The PDK used here is IHP SG13G2 with a modified .lib file: the timing, capacitance and power values were changed, while the .lef, .gds and wire RC files are unchanged. All results below are for the modified .lib, and differ from what the original PDK gives.

$ cat src/rtl/insulin_pump_controller_pkg.sv
// insulin_pump_controller_pkg: shared states, widths and default thresholds for the insulin pump controller
package insulin_pump_controller_pkg;
    localparam int GI_W                = 4;
    localparam int DOSE_W              = 3;
    localparam int DEF_CYCLES_PER_UNIT = 4;
    localparam int DEF_HIGH_THRESH     = 6;
    localparam int DEF_LOW_THRESH      = 2;
    typedef enum logic [1:0] {COLLECT, DECIDE, INJECT} state_e;
endpackage

$ cat src/rtl/insulin_pump_controller_gi_window_accumulator.sv
// gi_window_accumulator: sums a window of four glycemic index samples and exposes their truncated average
module gi_window_accumulator
    import insulin_pump_controller_pkg::*;
(
    input  logic            clk,
    input  logic            rst_n,
    input  logic            accept,
    input  logic            clear,
    input  logic [GI_W-1:0] sample,
    output logic            window_full,
    output logic [GI_W-1:0] avg
);
    logic [5:0] sum_q, sum_d;
    logic [1:0] count_q, count_d;

    always_comb begin
        sum_d   = clear ? '0 : accept ? sum_q + 6'(sample) : sum_q;
        count_d = clear ? '0 : accept ? count_q + 2'd1 : count_q;
    end

    always_ff @(posedge clk or negedge rst_n) begin
        if (!rst_n) begin
            sum_q   <= '0;
            count_q <= '0;
        end else begin
            sum_q   <= sum_d;
            count_q <= count_d;
        end
    end

    assign window_full = accept && count_q == 2'd3;
    assign avg         = sum_q[5:2];
endmodule

$ cat src/rtl/insulin_pump_controller.sv
// insulin_pump_controller: averages four glycemic index samples, decides a dose or low alarm, and times the pump
module insulin_pump_controller
    import insulin_pump_controller_pkg::*;
#(
    parameter int CYCLES_PER_UNIT = DEF_CYCLES_PER_UNIT,
    parameter int HIGH_THRESH     = DEF_HIGH_THRESH,
    parameter int LOW_THRESH      = DEF_LOW_THRESH
) (
    input  logic              clk,
    input  logic              rst_n,
    input  logic              gi_valid,
    input  logic [GI_W-1:0]   glycemic_index,
    output logic              gi_ready,
    output logic              pump_on,
    output logic [DOSE_W-1:0] dose_units,
    output logic              alarm_low,
    output logic              busy
);
    state_e            state_q, state_d;
    logic [6:0]        timer_q, timer_d;
    logic [DOSE_W-1:0] dose_q, dose_d, dose_calc;
    logic              alarm_q, alarm_d;
    logic              window_full;
    logic [GI_W-1:0]   avg;
    logic [GI_W:0]     over;

    gi_window_accumulator u_acc (
        .clk         (clk),
        .rst_n       (rst_n),
        .accept      (gi_valid && gi_ready),
        .clear       (state_q == DECIDE),
        .sample      (glycemic_index),
        .window_full (window_full),
        .avg         (avg)
    );

    always_comb begin
        over      = {1'b0, avg} - 5'(HIGH_THRESH) + 5'd1;
        dose_calc = avg < 4'(HIGH_THRESH) ? '0 : (over > 5'd7 ? 3'd7 : over[2:0]);
        state_d   = state_q;
        timer_d   = timer_q;
        dose_d    = dose_q;
        alarm_d   = alarm_q;
        if (state_q == COLLECT) begin
            state_d = window_full ? DECIDE : COLLECT;
        end else if (state_q == DECIDE) begin
            dose_d  = dose_calc;
            alarm_d = avg <= 4'(LOW_THRESH);
            state_d = dose_calc != '0 ? INJECT : COLLECT;
            timer_d = 7'(dose_calc) * 7'(CYCLES_PER_UNIT) - 7'd1;
        end else begin
            // the timer holds remaining pump cycles minus one, so the exit edge sees zero
            timer_d = timer_q - 7'd1;
            state_d = timer_q == '0 ? COLLECT : INJECT;
        end
    end

    always_ff @(posedge clk or negedge rst_n) begin
        if (!rst_n) begin
            state_q <= COLLECT;
            timer_q <= '0;
            dose_q  <= '0;
            alarm_q <= 1'b0;
        end else begin
            state_q <= state_d;
            timer_q <= timer_d;
            dose_q  <= dose_d;
            alarm_q <= alarm_d;
        end
    end

    assign gi_ready   = state_q == COLLECT;
    assign pump_on    = state_q == INJECT;
    assign busy       = state_q != COLLECT;
    assign dose_units = dose_q;
    assign alarm_low  = alarm_q;
endmodule
$ cat config.mk
export PLATFORM = ihp-sg13g2
export DESIGN_NAME = insulin_pump_controller
export DESIGN_NICKNAME = d
export VERILOG_FILES = /design/src/rtl/insulin_pump_controller_pkg.sv /design/src/rtl/insulin_pump_controller_gi_window_accumulator.sv /design/src/rtl/insulin_pump_controller.sv
export SDC_FILE = /design/constraint.sdc
export NUM_CORES = 1
export LEC_CHECK = 0
export BUFFER_PORTS_ARGS = -buffer_cell sg13g2_buf_1
export CAP_MARGIN = 20
export CORE_UTILIZATION = 54
export CTS_BUF_LIST = sg13g2_buf_2 sg13g2_buf_4 sg13g2_buf_8
export DETAILED_ROUTE_END_ITERATION = 16
export HOLD_SLACK_MARGIN = 0.06
export LIB_FILES = /design/modified/sg13g2_stdcell_typ_1p20V_25C.lib
export MAX_ROUTING_LAYER = Metal4
export PLACE_DENSITY = 0.91
export SYNTH_ARGS = -nofsm -noshare
export SYNTH_HDL_FRONTEND = slang
export SYNTH_SLANG_ARGS = --single-unit
$ cat constraint.sdc
create_clock -name clk -period 0.99 [get_ports clk]
set_input_delay 0.1485 -clock clk [delete_from_list [all_inputs] [get_ports clk]]
set_output_delay 0.1485 -clock clk [all_outputs]
set_load 0.02 [all_outputs]
$ cat ihp-sg13g2_excerpts/config.mk
# Excerpt of ihp-sg13g2/config.mk
# A value set with ?= is a default, which the design's own settings replace.
export DONT_USE_CELLS += \
sg13g2_lgcp_1 \
sg13g2_sighold \
sg13g2_slgcp_1 \
sg13g2_dfrbp_2
export MIN_ROUTING_LAYER    ?= Metal2
export MAX_ROUTING_LAYER    ?= Metal5
$ cat ihp-sg13g2_excerpts/tech.lef
# Excerpt of ihp-sg13g2/lef/sg13g2_tech.lef
LAYER Metal1
  TYPE ROUTING ;
  DIRECTION HORIZONTAL ;
  PITCH 0.42 ;
  WIDTH 0.16 ;
END Metal1
LAYER Metal2
  TYPE ROUTING ;
  DIRECTION VERTICAL ;
  PITCH 0.48 ;
  WIDTH 0.20 ;
END Metal2
LAYER Metal3
  TYPE ROUTING ;
  DIRECTION HORIZONTAL ;
  PITCH 0.42 ;
  WIDTH 0.20 ;
END Metal3
LAYER Metal4
  TYPE ROUTING ;
  DIRECTION VERTICAL ;
  PITCH 0.48 ;
  WIDTH 0.20 ;
END Metal4
LAYER Metal5
  TYPE ROUTING ;
  DIRECTION HORIZONTAL ;
  PITCH 0.42 ;
  WIDTH 0.20 ;
END Metal5
# Excerpt of ihp-sg13g2/lef/sg13g2_stdcell.lef
SITE CoreSite
  CLASS CORE ;
  SIZE 0.48 BY 3.78 ;
END CoreSite
$ cat ihp-sg13g2_excerpts/setRC.tcl
# Excerpt of ihp-sg13g2/setRC.tcl
# kohm/um and pF/um, for estimates until the routed wires are extracted.
set_layer_rc -layer Metal2 -resistance 2.53519E-03 -capacitance 1.69121E-04
set_layer_rc -layer Metal3 -resistance 1.54329E-03 -capacitance 1.82832E-04
set_layer_rc -layer Metal4 -resistance 6.31424E-04 -capacitance 1.66454E-04
set_layer_rc -layer Metal5 -resistance 6.84051E-04 -capacitance 8.57431E-05
set_wire_rc -signal -resistance 2.07259E-03 -capacitance 1.73072E-04
set_wire_rc -clock -resistance 2.48603E-03 -capacitance 1.44812E-04
$ cat ihp-sg13g2_excerpts/modified/cells.lib
/* modified .lib (not the original values) */
/* An excerpt, not the whole library; the values are the modified ones that the flow read. It holds,
   for a selection of cell families, the type with the most total area after synthesis (run 1). Some
   cells of the worst setup path after layout (run 1) are included. Some of that path's arcs have
   their delay table, with only the index points near the path's slews and loads. Where several
   tables fit an arc's edges, the slowest sets its delay; tables that set no delay on this path are
   left out. Further tables are examples, with their first few index points only. Other cells,
   attributes and tables are omitted. */
/* /design/modified/sg13g2_stdcell_typ_1p20V_25C.lib (modified) */
library (sg13g2_stdcell_typ_1p20V_25C) {
  delay_model : table_lookup;
  capacitive_load_unit (1,pf);
  leakage_power_unit : "1pW";
  time_unit : "1ns";
  voltage_unit : "1V";
  input_threshold_pct_fall : 50;
  input_threshold_pct_rise : 50;
  nom_voltage : 1.2;
  output_threshold_pct_fall : 50;
  output_threshold_pct_rise : 50;
  slew_lower_threshold_pct_fall : 20;
  slew_lower_threshold_pct_rise : 20;
  slew_upper_threshold_pct_fall : 80;
  slew_upper_threshold_pct_rise : 80;
  power_lut_template (POWER_7x7ds1) {
    variable_1 : input_transition_time;
    variable_2 : total_output_net_capacitance;
  }
  lu_table_template (TIMING_DELAY_7x7ds1) {
    variable_1 : input_net_transition;
    variable_2 : total_output_net_capacitance;
  }
  power_lut_template (passive_POWER_7x1ds1) {
    variable_1 : input_transition_time;
  }
  cell (sg13g2_a21oi_1) {
    area : 9.072;
    cell_leakage_power : 127.069;
    pin (Y) {
      direction : "output";
      function : "!((A1*A2)+B1)";
      timing () {
        related_pin : "A1";
        timing_sense : negative_unate;
        timing_type : combinational;
        cell_rise (TIMING_DELAY_7x7ds1) {
          index_1 ("0.0186, 0.0966");
          index_2 ("0.001, 0.0234");
          values ( \
            "0.0562922, 0.214444", \
            "0.0871774, 0.253394" \
          );
        }
      }
      internal_power () {
        related_pin : "B1";
        rise_power (POWER_7x7ds1) {
          index_1 ("0.0186, 0.0966");
          index_2 ("0.001, 0.0234");
          values ( \
            "0.00141106, 0.0016926", \
            "0.00137366, 0.00153601" \
          );
        }
      }
    }
    pin (A1) {
      direction : "input";
      capacitance : 0.0029235;
      rise_capacitance : 0.00289634;
      fall_capacitance : 0.00295066;
    }
    pin (A2) {
      direction : "input";
      capacitance : 0.00295801;
      rise_capacitance : 0.00300295;
      fall_capacitance : 0.00291307;
    }
    pin (B1) {
      direction : "input";
      capacitance : 0.00279194;
      rise_capacitance : 0.00286034;
      fall_capacitance : 0.00272356;
    }
  }
  cell (sg13g2_and2_1) {
    area : 9.072;
    cell_leakage_power : 143.114;
    pin (X) {
      direction : "output";
      function : "(A*B)";
    }
    pin (A) {
      direction : "input";
      capacitance : 0.00244086;
      rise_capacitance : 0.0024426;
      fall_capacitance : 0.00243911;
    }
    pin (B) {
      direction : "input";
      capacitance : 0.00243468;
      rise_capacitance : 0.00248592;
      fall_capacitance : 0.00238343;
    }
  }
  cell (sg13g2_and2_2) {
    area : 10.8864;
    pin (X) {
      direction : "output";
      function : "(A*B)";
      timing () {
        related_pin : "B";
        timing_sense : positive_unate;
        timing_type : combinational;
        cell_rise (TIMING_DELAY_7x7ds1) {
          index_1 ("0.0186, 0.0966, 0.174");
          index_2 ("0.001, 0.0468");
          values ( \
            "0.0889732, 0.169145", \
            "0.123586, 0.204484", \
            "0.148946, 0.231652" \
          );
        }
      }
    }
    pin (A) {
      direction : "input";
      capacitance : 0.00243709;
      rise_capacitance : 0.00244093;
      fall_capacitance : 0.00243324;
    }
    pin (B) {
      direction : "input";
      capacitance : 0.00245109;
      rise_capacitance : 0.00250695;
      fall_capacitance : 0.00239523;
    }
  }
  cell (sg13g2_buf_8) {
    area : 23.5872;
    cell_leakage_power : 990.547;
    pin (X) {
      direction : "output";
      function : "A";
      timing () {
        related_pin : "A";
        timing_sense : positive_unate;
        timing_type : combinational;
        cell_rise (TIMING_DELAY_7x7ds1) {
          index_1 ("0.0186, 0.0966, 0.174");
          index_2 ("0.001, 0.1872, 0.312");
          values ( \
            "0.0536356, 0.123563, 0.165675", \
            "0.0899314, 0.160987, 0.202956", \
            "0.113545, 0.186486, 0.228365" \
          );
        }
      }
    }
    pin (A) {
      direction : "input";
      capacitance : 0.00865144;
      rise_capacitance : 0.00879594;
      fall_capacitance : 0.00850695;
    }
  }
  cell (sg13g2_dfrbpq_1) {
    area : 48.9888;
    cell_leakage_power : 1036.35;
    pin (Q) {
      direction : "output";
      function : "IQ";
    }
    pin (CLK) {
      direction : "input";
      capacitance : 0.00232653;
      rise_capacitance : 0.00249425;
      fall_capacitance : 0.00213085;
      internal_power () {
        rise_power (passive_POWER_7x1ds1) {
          index_1 ("0.0186, 0.0966, 0.174");
          values ( \
            "0.00662808, 0.0063963, 0.00641214" \
          );
        }
      }
    }
    pin (D) {
      direction : "input";
      capacitance : 0.00119248;
      rise_capacitance : 0.00118401;
      fall_capacitance : 0.00120096;
    }
    pin (RESET_B) {
      direction : "input";
      capacitance : 0.00427279;
      rise_capacitance : 0.00428114;
      fall_capacitance : 0.00426584;
    }
    ff (IQ,IQN) {
      clear : "RESET_B'";
      clocked_on : "CLK";
      next_state : "D";
    }
  }
  cell (sg13g2_dfrbpq_2) {
    area : 50.8032;
    pin (Q) {
      direction : "output";
      function : "IQ";
      timing () {
        related_pin : "CLK";
        timing_sense : non_unate;
        timing_type : rising_edge;
        cell_fall (TIMING_DELAY_7x7ds1) {
          index_1 ("0.0186, 0.0966, 0.174");
          index_2 ("0.001, 0.0468");
          values ( \
            "0.113421, 0.155835", \
            "0.138974, 0.181338", \
            "0.156188, 0.198549" \
          );
        }
      }
    }
    pin (CLK) {
      direction : "input";
      capacitance : 0.00233441;
      rise_capacitance : 0.00250242;
      fall_capacitance : 0.0021384;
    }
    pin (D) {
      direction : "input";
      capacitance : 0.00119556;
      rise_capacitance : 0.0011872;
      fall_capacitance : 0.00120392;
    }
    pin (RESET_B) {
      direction : "input";
      capacitance : 0.0043098;
      rise_capacitance : 0.00431851;
      fall_capacitance : 0.00430256;
    }
    ff (IQ,IQN) {
      clear : "RESET_B'";
      clocked_on : "CLK";
      next_state : "D";
    }
  }
  cell (sg13g2_inv_1) {
    area : 5.4432;
    cell_leakage_power : 88.8345;
    pin (Y) {
      direction : "output";
      function : "!(A)";
    }
    pin (A) {
      direction : "input";
      capacitance : 0.00203589;
      rise_capacitance : 0.00207263;
      fall_capacitance : 0.00199915;
    }
  }
  cell (sg13g2_inv_4) {
    area : 10.8864;
    pin (Y) {
      direction : "output";
      function : "!(A)";
      timing () {
        related_pin : "A";
        timing_sense : negative_unate;
        timing_type : combinational;
        cell_rise (TIMING_DELAY_7x7ds1) {
          index_1 ("0.0186, 0.0966, 0.174");
          index_2 ("0.001, 0.0936");
          values ( \
            "0.0111957, 0.0565544", \
            "0.0208142, 0.0849721", \
            "0.0254405, 0.107428" \
          );
        }
      }
    }
    pin (A) {
      direction : "input";
      capacitance : 0.00796698;
      rise_capacitance : 0.00810983;
      fall_capacitance : 0.00782406;
    }
  }
  cell (sg13g2_mux2_1) {
    area : 18.144;
    cell_leakage_power : 236.485;
    pin (X) {
      direction : "output";
      function : "(!S*A0)+(S*A1)";
      timing () {
        related_pin : "S";
        timing_sense : negative_unate;
        timing_type : combinational;
        when : "(A0 * !A1)";
        cell_fall (TIMING_DELAY_7x7ds1) {
          index_1 ("0.0186, 0.0966, 0.174");
          index_2 ("0.001, 0.0234, 0.039");
          values ( \
            "0.131677, 0.19445, 0.22877", \
            "0.163392, 0.226097, 0.260534", \
            "0.183603, 0.246195, 0.280773" \
          );
        }
      }
    }
    pin (A0) {
      direction : "input";
      capacitance : 0.0020298;
      rise_capacitance : 0.0020608;
      fall_capacitance : 0.0019988;
    }
    pin (A1) {
      direction : "input";
      capacitance : 0.00210577;
      rise_capacitance : 0.00213664;
      fall_capacitance : 0.00207489;
    }
    pin (S) {
      direction : "input";
      capacitance : 0.00368673;
      rise_capacitance : 0.00372051;
      fall_capacitance : 0.00365294;
    }
  }
  cell (sg13g2_nand2_1) {
    area : 7.2576;
    cell_leakage_power : 79.6207;
    pin (Y) {
      direction : "output";
      function : "!(A*B)";
    }
    pin (A) {
      direction : "input";
      capacitance : 0.00239532;
      rise_capacitance : 0.00242994;
      fall_capacitance : 0.0023607;
    }
    pin (B) {
      direction : "input";
      capacitance : 0.00247184;
      rise_capacitance : 0.0025697;
      fall_capacitance : 0.00237397;
    }
  }
  cell (sg13g2_nand3_1) {
    area : 9.072;
    pin (Y) {
      direction : "output";
      function : "!(A*B*C)";
      timing () {
        related_pin : "C";
        timing_sense : negative_unate;
        timing_type : combinational;
        cell_fall (TIMING_DELAY_7x7ds1) {
          index_1 ("0.0186, 0.0966");
          index_2 ("0.001, 0.0234");
          values ( \
            "0.0422918, 0.14246", \
            "0.0613407, 0.165585" \
          );
        }
      }
    }
    pin (A) {
      direction : "input";
      capacitance : 0.00239021;
      rise_capacitance : 0.00242006;
      fall_capacitance : 0.00236035;
    }
    pin (B) {
      direction : "input";
      capacitance : 0.00249788;
      rise_capacitance : 0.00258538;
      fall_capacitance : 0.00241038;
    }
    pin (C) {
      direction : "input";
      capacitance : 0.00247271;
      rise_capacitance : 0.00257321;
      fall_capacitance : 0.00237221;
    }
  }
  cell (sg13g2_nor2_1) {
    area : 7.2576;
    cell_leakage_power : 110.288;
    pin (Y) {
      direction : "output";
      function : "!(A+B)";
      timing () {
        related_pin : "A";
        timing_sense : negative_unate;
        timing_type : combinational;
        cell_rise (TIMING_DELAY_7x7ds1) {
          index_1 ("0.0186, 0.0966");
          index_2 ("0.001, 0.0234");
          values ( \
            "0.039431, 0.162542", \
            "0.061674, 0.191798" \
          );
        }
      }
    }
    pin (A) {
      direction : "input";
      capacitance : 0.00258458;
      rise_capacitance : 0.00256035;
      fall_capacitance : 0.0026088;
    }
    pin (B) {
      direction : "input";
      capacitance : 0.0024812;
      rise_capacitance : 0.00254385;
      fall_capacitance : 0.00241854;
    }
  }
  cell (sg13g2_o21ai_1) {
    area : 9.072;
    cell_leakage_power : 215.288;
    pin (Y) {
      direction : "output";
      function : "!((A1+A2)*B1)";
      timing () {
        related_pin : "A1";
        timing_sense : negative_unate;
        timing_type : combinational;
        cell_rise (TIMING_DELAY_7x7ds1) {
          index_1 ("0.0186, 0.0966");
          index_2 ("0.001, 0.0234, 0.039");
          values ( \
            "0.0661731, 0.221391, 0.327674", \
            "0.0943948, 0.253472, 0.360035" \
          );
        }
      }
      internal_power () {
        related_pin : "B1";
        rise_power (POWER_7x7ds1) {
          index_1 ("0.0186, 0.0966");
          index_2 ("0.001, 0.0234, 0.039");
          values ( \
            "0.000914854, 0.00119228, 0.00118816", \
            "0.000832005, 0.00106478, 0.00108583" \
          );
        }
      }
    }
    pin (A1) {
      direction : "input";
      capacitance : 0.00286582;
      rise_capacitance : 0.00294455;
      fall_capacitance : 0.00278708;
    }
    pin (A2) {
      direction : "input";
      capacitance : 0.00283951;
      rise_capacitance : 0.00299841;
      fall_capacitance : 0.00268061;
    }
    pin (B1) {
      direction : "input";
      capacitance : 0.00272819;
      rise_capacitance : 0.00280468;
      fall_capacitance : 0.00265169;
    }
  }
  cell (sg13g2_or2_1) {
    area : 9.072;
    cell_leakage_power : 180.385;
    pin (X) {
      direction : "output";
      function : "(A+B)";
    }
    pin (A) {
      direction : "input";
      capacitance : 0.00199969;
      rise_capacitance : 0.00199203;
      fall_capacitance : 0.00200733;
    }
    pin (B) {
      direction : "input";
      capacitance : 0.00186067;
      rise_capacitance : 0.00190266;
      fall_capacitance : 0.00181867;
    }
  }
  cell (sg13g2_or2_2) {
    area : 10.8864;
    pin (X) {
      direction : "output";
      function : "(A+B)";
      timing () {
        related_pin : "B";
        timing_sense : positive_unate;
        timing_type : combinational;
        cell_fall (TIMING_DELAY_7x7ds1) {
          index_1 ("0.0186, 0.0966, 0.174");
          index_2 ("0.001, 0.0468, 0.078");
          values ( \
            "0.121081, 0.20435, 0.244132", \
            "0.157473, 0.241002, 0.281112", \
            "0.187106, 0.272135, 0.312505" \
          );
        }
      }
    }
    pin (A) {
      direction : "input";
      capacitance : 0.00198943;
      rise_capacitance : 0.00197994;
      fall_capacitance : 0.00199893;
    }
    pin (B) {
      direction : "input";
      capacitance : 0.00184974;
      rise_capacitance : 0.00189218;
      fall_capacitance : 0.00180729;
    }
  }
  cell (sg13g2_xnor2_1) {
    area : 14.5152;
    cell_leakage_power : 294.098;
    pin (Y) {
      direction : "output";
      function : "!(A^B)";
      timing () {
        related_pin : "A";
        timing_sense : non_unate;
        timing_type : combinational;
        cell_rise (TIMING_DELAY_7x7ds1) {
          index_1 ("0.0186, 0.0966, 0.174");
          index_2 ("0.001, 0.0234");
          values ( \
            "0.0516763, 0.177094", \
            "0.0778409, 0.207654", \
            "0.0940948, 0.234049" \
          );
        }
      }
    }
    pin (A) {
      direction : "input";
      capacitance : 0.00399147;
      rise_capacitance : 0.00401504;
      fall_capacitance : 0.00396791;
    }
    pin (B) {
      direction : "input";
      capacitance : 0.0036127;
      rise_capacitance : 0.00362782;
      fall_capacitance : 0.00359758;
    }
  }
}
# results with the modified .lib
* The excerpt's cells in the synthesized netlist (run 1)
** Instances and area
- dfrbpq_1 :: count 21, area 1028.8 um^2
- o21ai_1 :: count 22, area 199.6 um^2
- a21oi_1 :: count 11, area 99.8 um^2
- mux2_1 :: count 5, area 90.7 um^2
- nor2_1 :: count 12, area 87.1 um^2
- nand2_1 :: count 11, area 79.8 um^2
- buf_8 :: count 3, area 70.8 um^2
- xnor2_1 :: count 4, area 58.1 um^2
- and2_1 :: count 6, area 54.4 um^2
- inv_1 :: count 7, area 38.1 um^2
- or2_1 :: count 4, area 36.3 um^2
- nand3_1 :: count 2, area 18.1 um^2
- inv_4 :: count 1, area 10.9 um^2
- other types (13) :: count 38, area 418.9 um^2
- all cells :: count 147, area 2291.4 um^2

* Worst setup path after layout (run 1), arc by arc
Extracted parasitics: loads include the wires, and delays are computed at the effective capacitance, not at the whole load.
** Launch
- Kind :: register to register
- Launch clock arrival :: 0.1822 ns
** Arc by arc
- dfrbpq_2 :: timing arc CLK to Q, transitions rise to fall, wire delay to the input 0.0000 ns, input transition 0.0684 ns, load 0.0182 pF, cell delay 0.1455 ns, arrival at the output 0.3277 ns
- or2_2 :: timing arc B to X, transitions fall to fall, wire delay to the input 0.0003 ns, input transition 0.0276 ns, load 0.0177 pF, cell delay 0.1556 ns, arrival at the output 0.4836 ns
- inv_4 :: timing arc A to Y, transitions fall to rise, wire delay to the input 0.0003 ns, input transition 0.0564 ns, load 0.0226 pF, cell delay 0.0285 ns, arrival at the output 0.5124 ns
- and2_2 :: timing arc B to X, transitions rise to rise, wire delay to the input 0.0003 ns, input transition 0.0239 ns, load 0.0273 pF, cell delay 0.1373 ns, arrival at the output 0.6499 ns
- nand3_1 :: timing arc C to Y, transitions rise to fall, wire delay to the input 0.0002 ns, input transition 0.0738 ns, load 0.0052 pF, cell delay 0.0750 ns, arrival at the output 0.7252 ns
- o21ai_1 :: timing arc A1 to Y, transitions fall to rise, wire delay to the input 0.0001 ns, input transition 0.0618 ns, load 0.0093 pF, cell delay 0.1400 ns, arrival at the output 0.8653 ns
- mux2_1 :: timing arc S to X, transitions rise to fall, wire delay to the input 0.0001 ns, input transition 0.1257 ns, load 0.0036 pF, cell delay 0.1784 ns, arrival at the output 1.0438 ns
** End of the path
- Arrival time :: 1.0438 ns
- Data required time :: 1.0856 ns
- Setup slack :: 0.0418 ns

# results with the modified .lib
==> flow_summary.ini, run 1 <==
[worst_setup_path]
worst_setup_path_end_kind = register
required_ns = 1.09
startpoint_type = register
timing_worst_setup_path_type = register to register
critical_path.max_fanout = 6
crit_arrival_ns = 1.04

[timing]
finalWorstPathRequiredPeriod_ns = 0.948
finalMaxSlewViolations = 0
post-route-period-util = 0.958
fanout_violations = 0
final-setup-viol-count = 0
rsz0062_at_grt = yes
timing_worst_slew_pin_value_ns = 0.205
finClkSkew_ns = 0.0122
finalHoldViolCount = 0
achievable-frequency_mhz = 1050
relSlewSlack = 0.918

[pwr]
cellLeakagePower_uw = 0.162
power_uw = 2400
power.ir.vdd_worst_uv = 10500
power_per_cell_area_nw_per_um2 = 965

[synth]
post_synth_num_cell_types = 26
postSynthCellCount = 147
syn_area_per_cell_um2 = 15.6
yosysSeqAreaShare = 0.449
area_of_the_mapped_netlist_um2 = 2290
yosysWarnings = 1
mappedNetlistNets = 154
ys_seq_elements = 21

[clock_tree]
numClockSinks = 21
clk-insertion-delay-late_ns = 0.18
tritoncts.num_buffers = 5
cts-hold-fix-buffers = 0
cts_max_level = 2
clock_tree.buffer_depth = 2
tritoncts = built
cts-root-buf = sg13g2_buf_2
clk_pin_slew_ns = 0.07

[drt]
route.detailed.drc = 0
postRouteWirelength_um = 3820
detailroute.via_count = 1100
route.antenna.remaining_nets = 0
detailedRoute.firstIterationViolations = 76
detail_route.wl_per_cell_um = 21.6
dr.pass1.iters = 4
routed_via_density = 6.21

[place]
placement.cell_area_um2 = 2400
dp_hpwl_um = 2980
finalWeightedCongestion = 0.582
io_buffer_count = 13

[floorplan]
rows = 16
ios = 14
die_height_um = 100
num_tap_cells = 0
die_width_um = 100
initial_core_util = 0.585
design.core.area_um2 = 3920
die_area_um2 = 10000

[layout]
drive_gt1_frac = 0.0847
final_area_um2 = 2490
fin_nets = 183
antenna_cells_inserted = 0
area_growth_syn_to_layout_pct = 8.55

[hold_path]
class_of_the_most_critical_hold_timing_path = input port to asynchronous set/reset pin

[global_routing]
grt_overflow = 0
globalRoutemetal3Util = 0.0814
global_route.usage.metal2 = 0.159
grt_start_max_net_pins = 9
grt_pass1_vias = 1087
grtUsageTotal = 0.0802
grt_antenna_before_repair = 0
gr-max-usage-layer = Metal2
wire_length_of_the_first_global_routing_pass_um = 6340
use_metal4 = 0

[run]
drv.max_cap_violation_count = 0

[outcome]
run_status = complete, no violations
metrics by stage:
step	setup TNS [ns]	utilization	std cells	worst slack, ns	hold WS [ns]
2_1_floorplan	0	-	147	0.00292	0.191
3_3_place_gp	0	0.611	168	0.0623	0.188
3_5_place_dp	-0.0174	0.611	168	-0.0174	0.212
4_1_cts	0	0.630	176	0.0143	0.187
5_1_grt	-0.0359	0.635	177	-0.0359	0.181
6_report	0	0.635	177	0.0418	0.196
timing repair:
item,CTS,global route
endpoints found under the setup margin,0,8
gates resized for setup,0,4
setup buffers,0,1
endpoints found under the hold margin,0,0
metal layers:
layer   vias up  wire length [um]  part of all wire
Metal2      486              2190              0.57
Metal1      578                 -                 -
Metal4        0               120             0.031
Metal3       36              1510              0.39
Metal5        -                 0                 0
cell type report:
type	instances	area, um2
Fill cell	202	1430
Multi-Input combinational cell	111	1120
Sequential cell	21	1030
Timing Repair Buffer	29	212
Clock buffer	8	72.6
Inverter	8	49.0
cell families (layout without fill, tap and decap cells):
group / Yosys count / after routing / share of synthesized area
mux: 5 / 5 / 0.0396
flops: 21 / 21 / 0.449
simple gates: 54 / 54 / 0.206
compound gates: 44 / 44 / 0.189
buf+inv: 15 / 45 / 0.0657
xor+xnor: 8 / 8 / 0.0507
final timing paths:
path / startpoint / end / slack, ns / depth (start not counted)
min in group clk: gi_valid / u_acc.count_q[0] / 0.20 / 3
setup / recovery: state_q[1] / u_acc.sum_q[5] / 0.04 / 6
hold / removal: rst_n / timer_q[0] / 0.20 / 1
hold reg to reg: dose_units[0] / dose_units[0] / 0.22 / 2
setup reg to reg: state_q[1] / u_acc.sum_q[5] / 0.04 / 6
max in group asynchronous: rst_n / alarm_low / 0.54 / 2
flip-flops by register name, summed over array words and instances (netlist names):
signal / flops
dose_units: 3
u_acc.count_q: 2
alarm_low: 1
state_q: 2
u_acc.sum_q: 6
timer_q: 7
synthesized netlist by cell type:
master	number	area, um2
sg13g2_o21ai_1	22	200
sg13g2_dfrbpq_1	21	1030
sg13g2_nor2_1	12	87.1
sg13g2_a21oi_1	11	99.8
sg13g2_nand2_1	11	79.8
sg13g2_inv_1	7	38.1
sg13g2_and2_1	6	54.4
sg13g2_a22oi_1	5	54.2
sg13g2_mux2_1	5	90.7
sg13g2_nor2b_1	5	45.4
sg13g2_a21o_1	4	50.8
sg13g2_and3_1	4	50.8
sg13g2_nor3_1	4	36.3
sg13g2_or2_1	4	36.3
sg13g2_xnor2_1	4	58.1
sg13g2_xor2_1	4	58.1
sg13g2_buf_1	3	21.8
sg13g2_buf_8	3	70.8
sg13g2_nand2b_1	3	27.2
sg13g2_a221oi_1	2	29.0
sg13g2_nand3_1	2	18.1
sg13g2_buf_2	1	9.07
sg13g2_inv_4	1	10.9
sg13g2_nand3b_1	1	12.7
sg13g2_nand4_1	1	10.9
sg13g2_or3_1	1	12.7
power breakdown:
part	switching, uW	internal [uW]
registers	187	985
logic	617	342
clock network	175	93.4
placed cells by master, fill, tap and decap left out, drive strengths merged:
cell | synthesis | final
inv | 8 | 8
or3 | 1 | 1
a21o | 4 | 4
nand2 | 11 | 11
a21oi | 11 | 11
dfrbpq | 21 | 21
nand3 | 2 | 2
o21ai | 22 | 22
nand4 | 1 | 1
xnor2 | 4 | 4
buf | 7 | 37
a221oi | 2 | 2
xor2 | 4 | 4
mux2 | 5 | 5
and2 | 6 | 6
nand3b | 1 | 1
nor2 | 12 | 12
nor3 | 4 | 4
a22oi | 5 | 5
nor2b | 5 | 5
or2 | 4 | 4
nand2b | 3 | 3
and3 | 4 | 4
worst max-delay path: stages, from the launching register on:
cell,delay (ns)
sg13g2_dfrbpq_2,0.15
sg13g2_or2_2,0.16
sg13g2_inv_4,0.03
sg13g2_and2_2,0.14
sg13g2_nand3_1,0.08
sg13g2_o21ai_1,0.14
sg13g2_mux2_1,0.18
Power figures use the tool's default switching activity.
==> run 2, diff against run 1 <==
--- a/config.mk
+++ b/config.mk
@@ -7,13 +7,15 @@
 export LEC_CHECK = 0
 export BUFFER_PORTS_ARGS = -buffer_cell sg13g2_buf_1
 export CAP_MARGIN = 20
-export CORE_UTILIZATION = 54
+export CELL_PAD_IN_SITES_DETAIL_PLACEMENT = 0
+export CELL_PAD_IN_SITES_GLOBAL_PLACEMENT = 1
+export CORE_UTILIZATION = 43
 export CTS_BUF_LIST = sg13g2_buf_2 sg13g2_buf_4 sg13g2_buf_8
 export DETAILED_ROUTE_END_ITERATION = 16
 export HOLD_SLACK_MARGIN = 0.06
 export LIB_FILES = /design/modified/sg13g2_stdcell_typ_1p20V_25C.lib
 export MAX_ROUTING_LAYER = Metal4
-export PLACE_DENSITY = 0.91
+export PLACE_DENSITY = 0.9
 export SYNTH_ARGS = -nofsm -noshare
 export SYNTH_HDL_FRONTEND = slang
 export SYNTH_SLANG_ARGS = --single-unit
# results with the modified .lib
==> run 2 against run 1 <==
Against the previous run:
- clock-buffer cell count unchanged
- register-to-register slack better by 0.02 ns
- sequential share of layout area down 0.55 points
- critical endpoint unchanged
==> flow_summary.ini, run 2 (synthesis gave the netlist of run 1 again) <==
[timing]
finalMaxSlewViolations = 0
finClkSkew_ns = 0.00281
fanout_violations = 0
relSlewSlack = 0.909
post-route-period-util = 0.940
timing_worst_slew_pin_value_ns = 0.228
final_critical_path_setup_slack_ns = 0.0596
setup_total_negative_slack_ns = 0
achievable-frequency_mhz = 1070
finalWorstPathRequiredPeriod_ns = 0.930
final-setup-viol-count = 0
finalHoldViolCount = 0

[layout]
largest_register_ffs = 7
drive_gt1_frac = 0.0904
layout_common_cells = sg13g2_buf_1, sg13g2_o21ai_1, sg13g2_dfrbpq_1
layout.cells.most_common = sg13g2_buf_1
fill_cells = 298
largest_register_by_flop_count = timer_q
area_growth_syn_to_layout_pct = 9.82
antenna_cells_inserted = 0
fin_nets = 183

[pwr]
clock_network_fraction_of_total_power = 0.132
power_switching_share = 0.395
seq_power_share = 0.482
total_switching_power_uw = 966
power_per_cell_area_nw_per_um2 = 972
power.ir.vdd_worst_uv = 7230
p_int_uw = 1480
power.share.combinational = 0.386
cellLeakagePower_uw = 0.258

[floorplan]
ios = 14
initial_core_util = 0.465
die_area_um2 = 11700
rows = 18
die_width_um = 108
design.core.area_um2 = 4930
die_height_um = 108
num_tap_cells = 0

[drt]
detailroute.via_count = 1101
routed_via_density = 6.22
detailedRoute.firstIterationViolations = 78
dr.pass1.iters = 4
postRouteWirelength_um = 3760
detail_route.wl_per_cell_um = 21.2
route.antenna.remaining_nets = 0
route.detailed.drc = 0

[run]
drv.max_cap_violation_count = 0

[clock_tree]
tritoncts.num_buffers = 5
clk_pin_slew_ns = 0.04
cts_max_level = 2
clk-insertion-delay-late_ns = 0.18
tritoncts = built
clock_tree.buffer_depth = 2
cts-root-buf = sg13g2_buf_4
cts-hold-fix-buffers = 0
numClockSinks = 21

[place]
dp_worst_setup_slack_ns = -0.00263
io_buffer_count = 13
dp_hpwl_um = 2840
finalWeightedCongestion = 0.578

[global_routing]
grt_start_max_net_pins = 9
grtUsageTotal = 0.0659
wire_length_of_the_first_global_routing_pass_um = 6290
grt_overflow = 0
grt_antenna_before_repair = 0
grt_pass1_vias = 1085

[hold_path]
hp-start = glycemic_index[0]
class_of_the_most_critical_hold_timing_path = input port to register
holdPathEnd = u_acc.sum_q[0]
holdPathStages = 3

[worst_setup_path]
required_ns = 1.09
slowest_delay_ns = 0.17
crit_arrival_ns = 1.03
r2r-end = u_acc.sum_q[5]
setup.reg_to_reg.worst_slack_ns = 0.06
timing_worst_setup_path_type = register to register
rr_worst_depth = 5
startpoint_type = register
worstPathCellList = nand2_1, o21ai_1, a21oi_1, o21ai_1, mux2_1
slowest_cell_on_crit_path = sg13g2_o21ai_1
critical_path_most_common_cell = sg13g2_o21ai_1
critical_path.max_fanout = 5
worst_setup_path_end_kind = register
reg2reg_from = u_acc.sum_q[0]
critical_path.startpoint = u_acc.sum_q[0]

[outcome]
run_status = complete, no violations
run 2: what timing repair did:
action	in CTS	in global routing
gates resized for setup	0	6
endpoints found under the setup margin	0	7
setup buffers	0	1
run 2: worst max-delay path: cells and delay by family, from the launching register on:
family | cells | cell delay (ns)
flops | 1 | 0.15
simple gates | 1 | 0.07
compound gates | 3 | 0.45
mux | 1 | 0.17
run 2: how the worst max path moves through the flow:
stage	end	slack, ns
after global placement	u_acc.sum_q[5]	0.04
after detailed placement	u_acc.sum_q[4]	-0.003
after floorplan	u_acc.sum_q[5]	0.003
after CTS	pump_on	0.02
after global routing	u_acc.sum_q[5]	-0.008
final	u_acc.sum_q[5]	0.06
run 2: layout make-up:
type / count / area [um2] / area share
sequential: 21 / 1030 / 0.409
multi-input combinational: 111 / 1120 / 0.446
inverter: 8 / 49.0 / 0.0195
clock buffer: 8 / 99.8 / 0.0397
timing repair buffer: 29 / 218 / 0.0865
run 2: per-stage QoR:
step,cells,util,instance area [um2],hold WS [ns],total power [uW]
2_1_floorplan,147,-,2290,0.191,1850
3_3_place_gp,168,0.486,2400,0.188,2060
5_1_grt,177,0.510,2520,0.154,2690
4_1_cts,176,0.506,2490,0.148,2440
6_report,177,0.510,2520,0.152,2450
3_5_place_dp,168,0.486,2400,0.192,2110
run 2: power groups by stage:
stage	logic [uW]	clock network (uW)	registers, uW
floorplan	692	0	1160
global placement	882	0	1170
detailed placement	927	0	1180
CTS	931	331	1180
global route	1090	372	1220
finish	945	323	1180
run 2: per-layer routing:
metal   vias up  GRT usage  wire (um)
Metal5        -          -          0
Metal4        0    0.00324        162
Metal3       37     0.0686       1580
Metal2      484      0.125       2020
Metal1      580          -          -
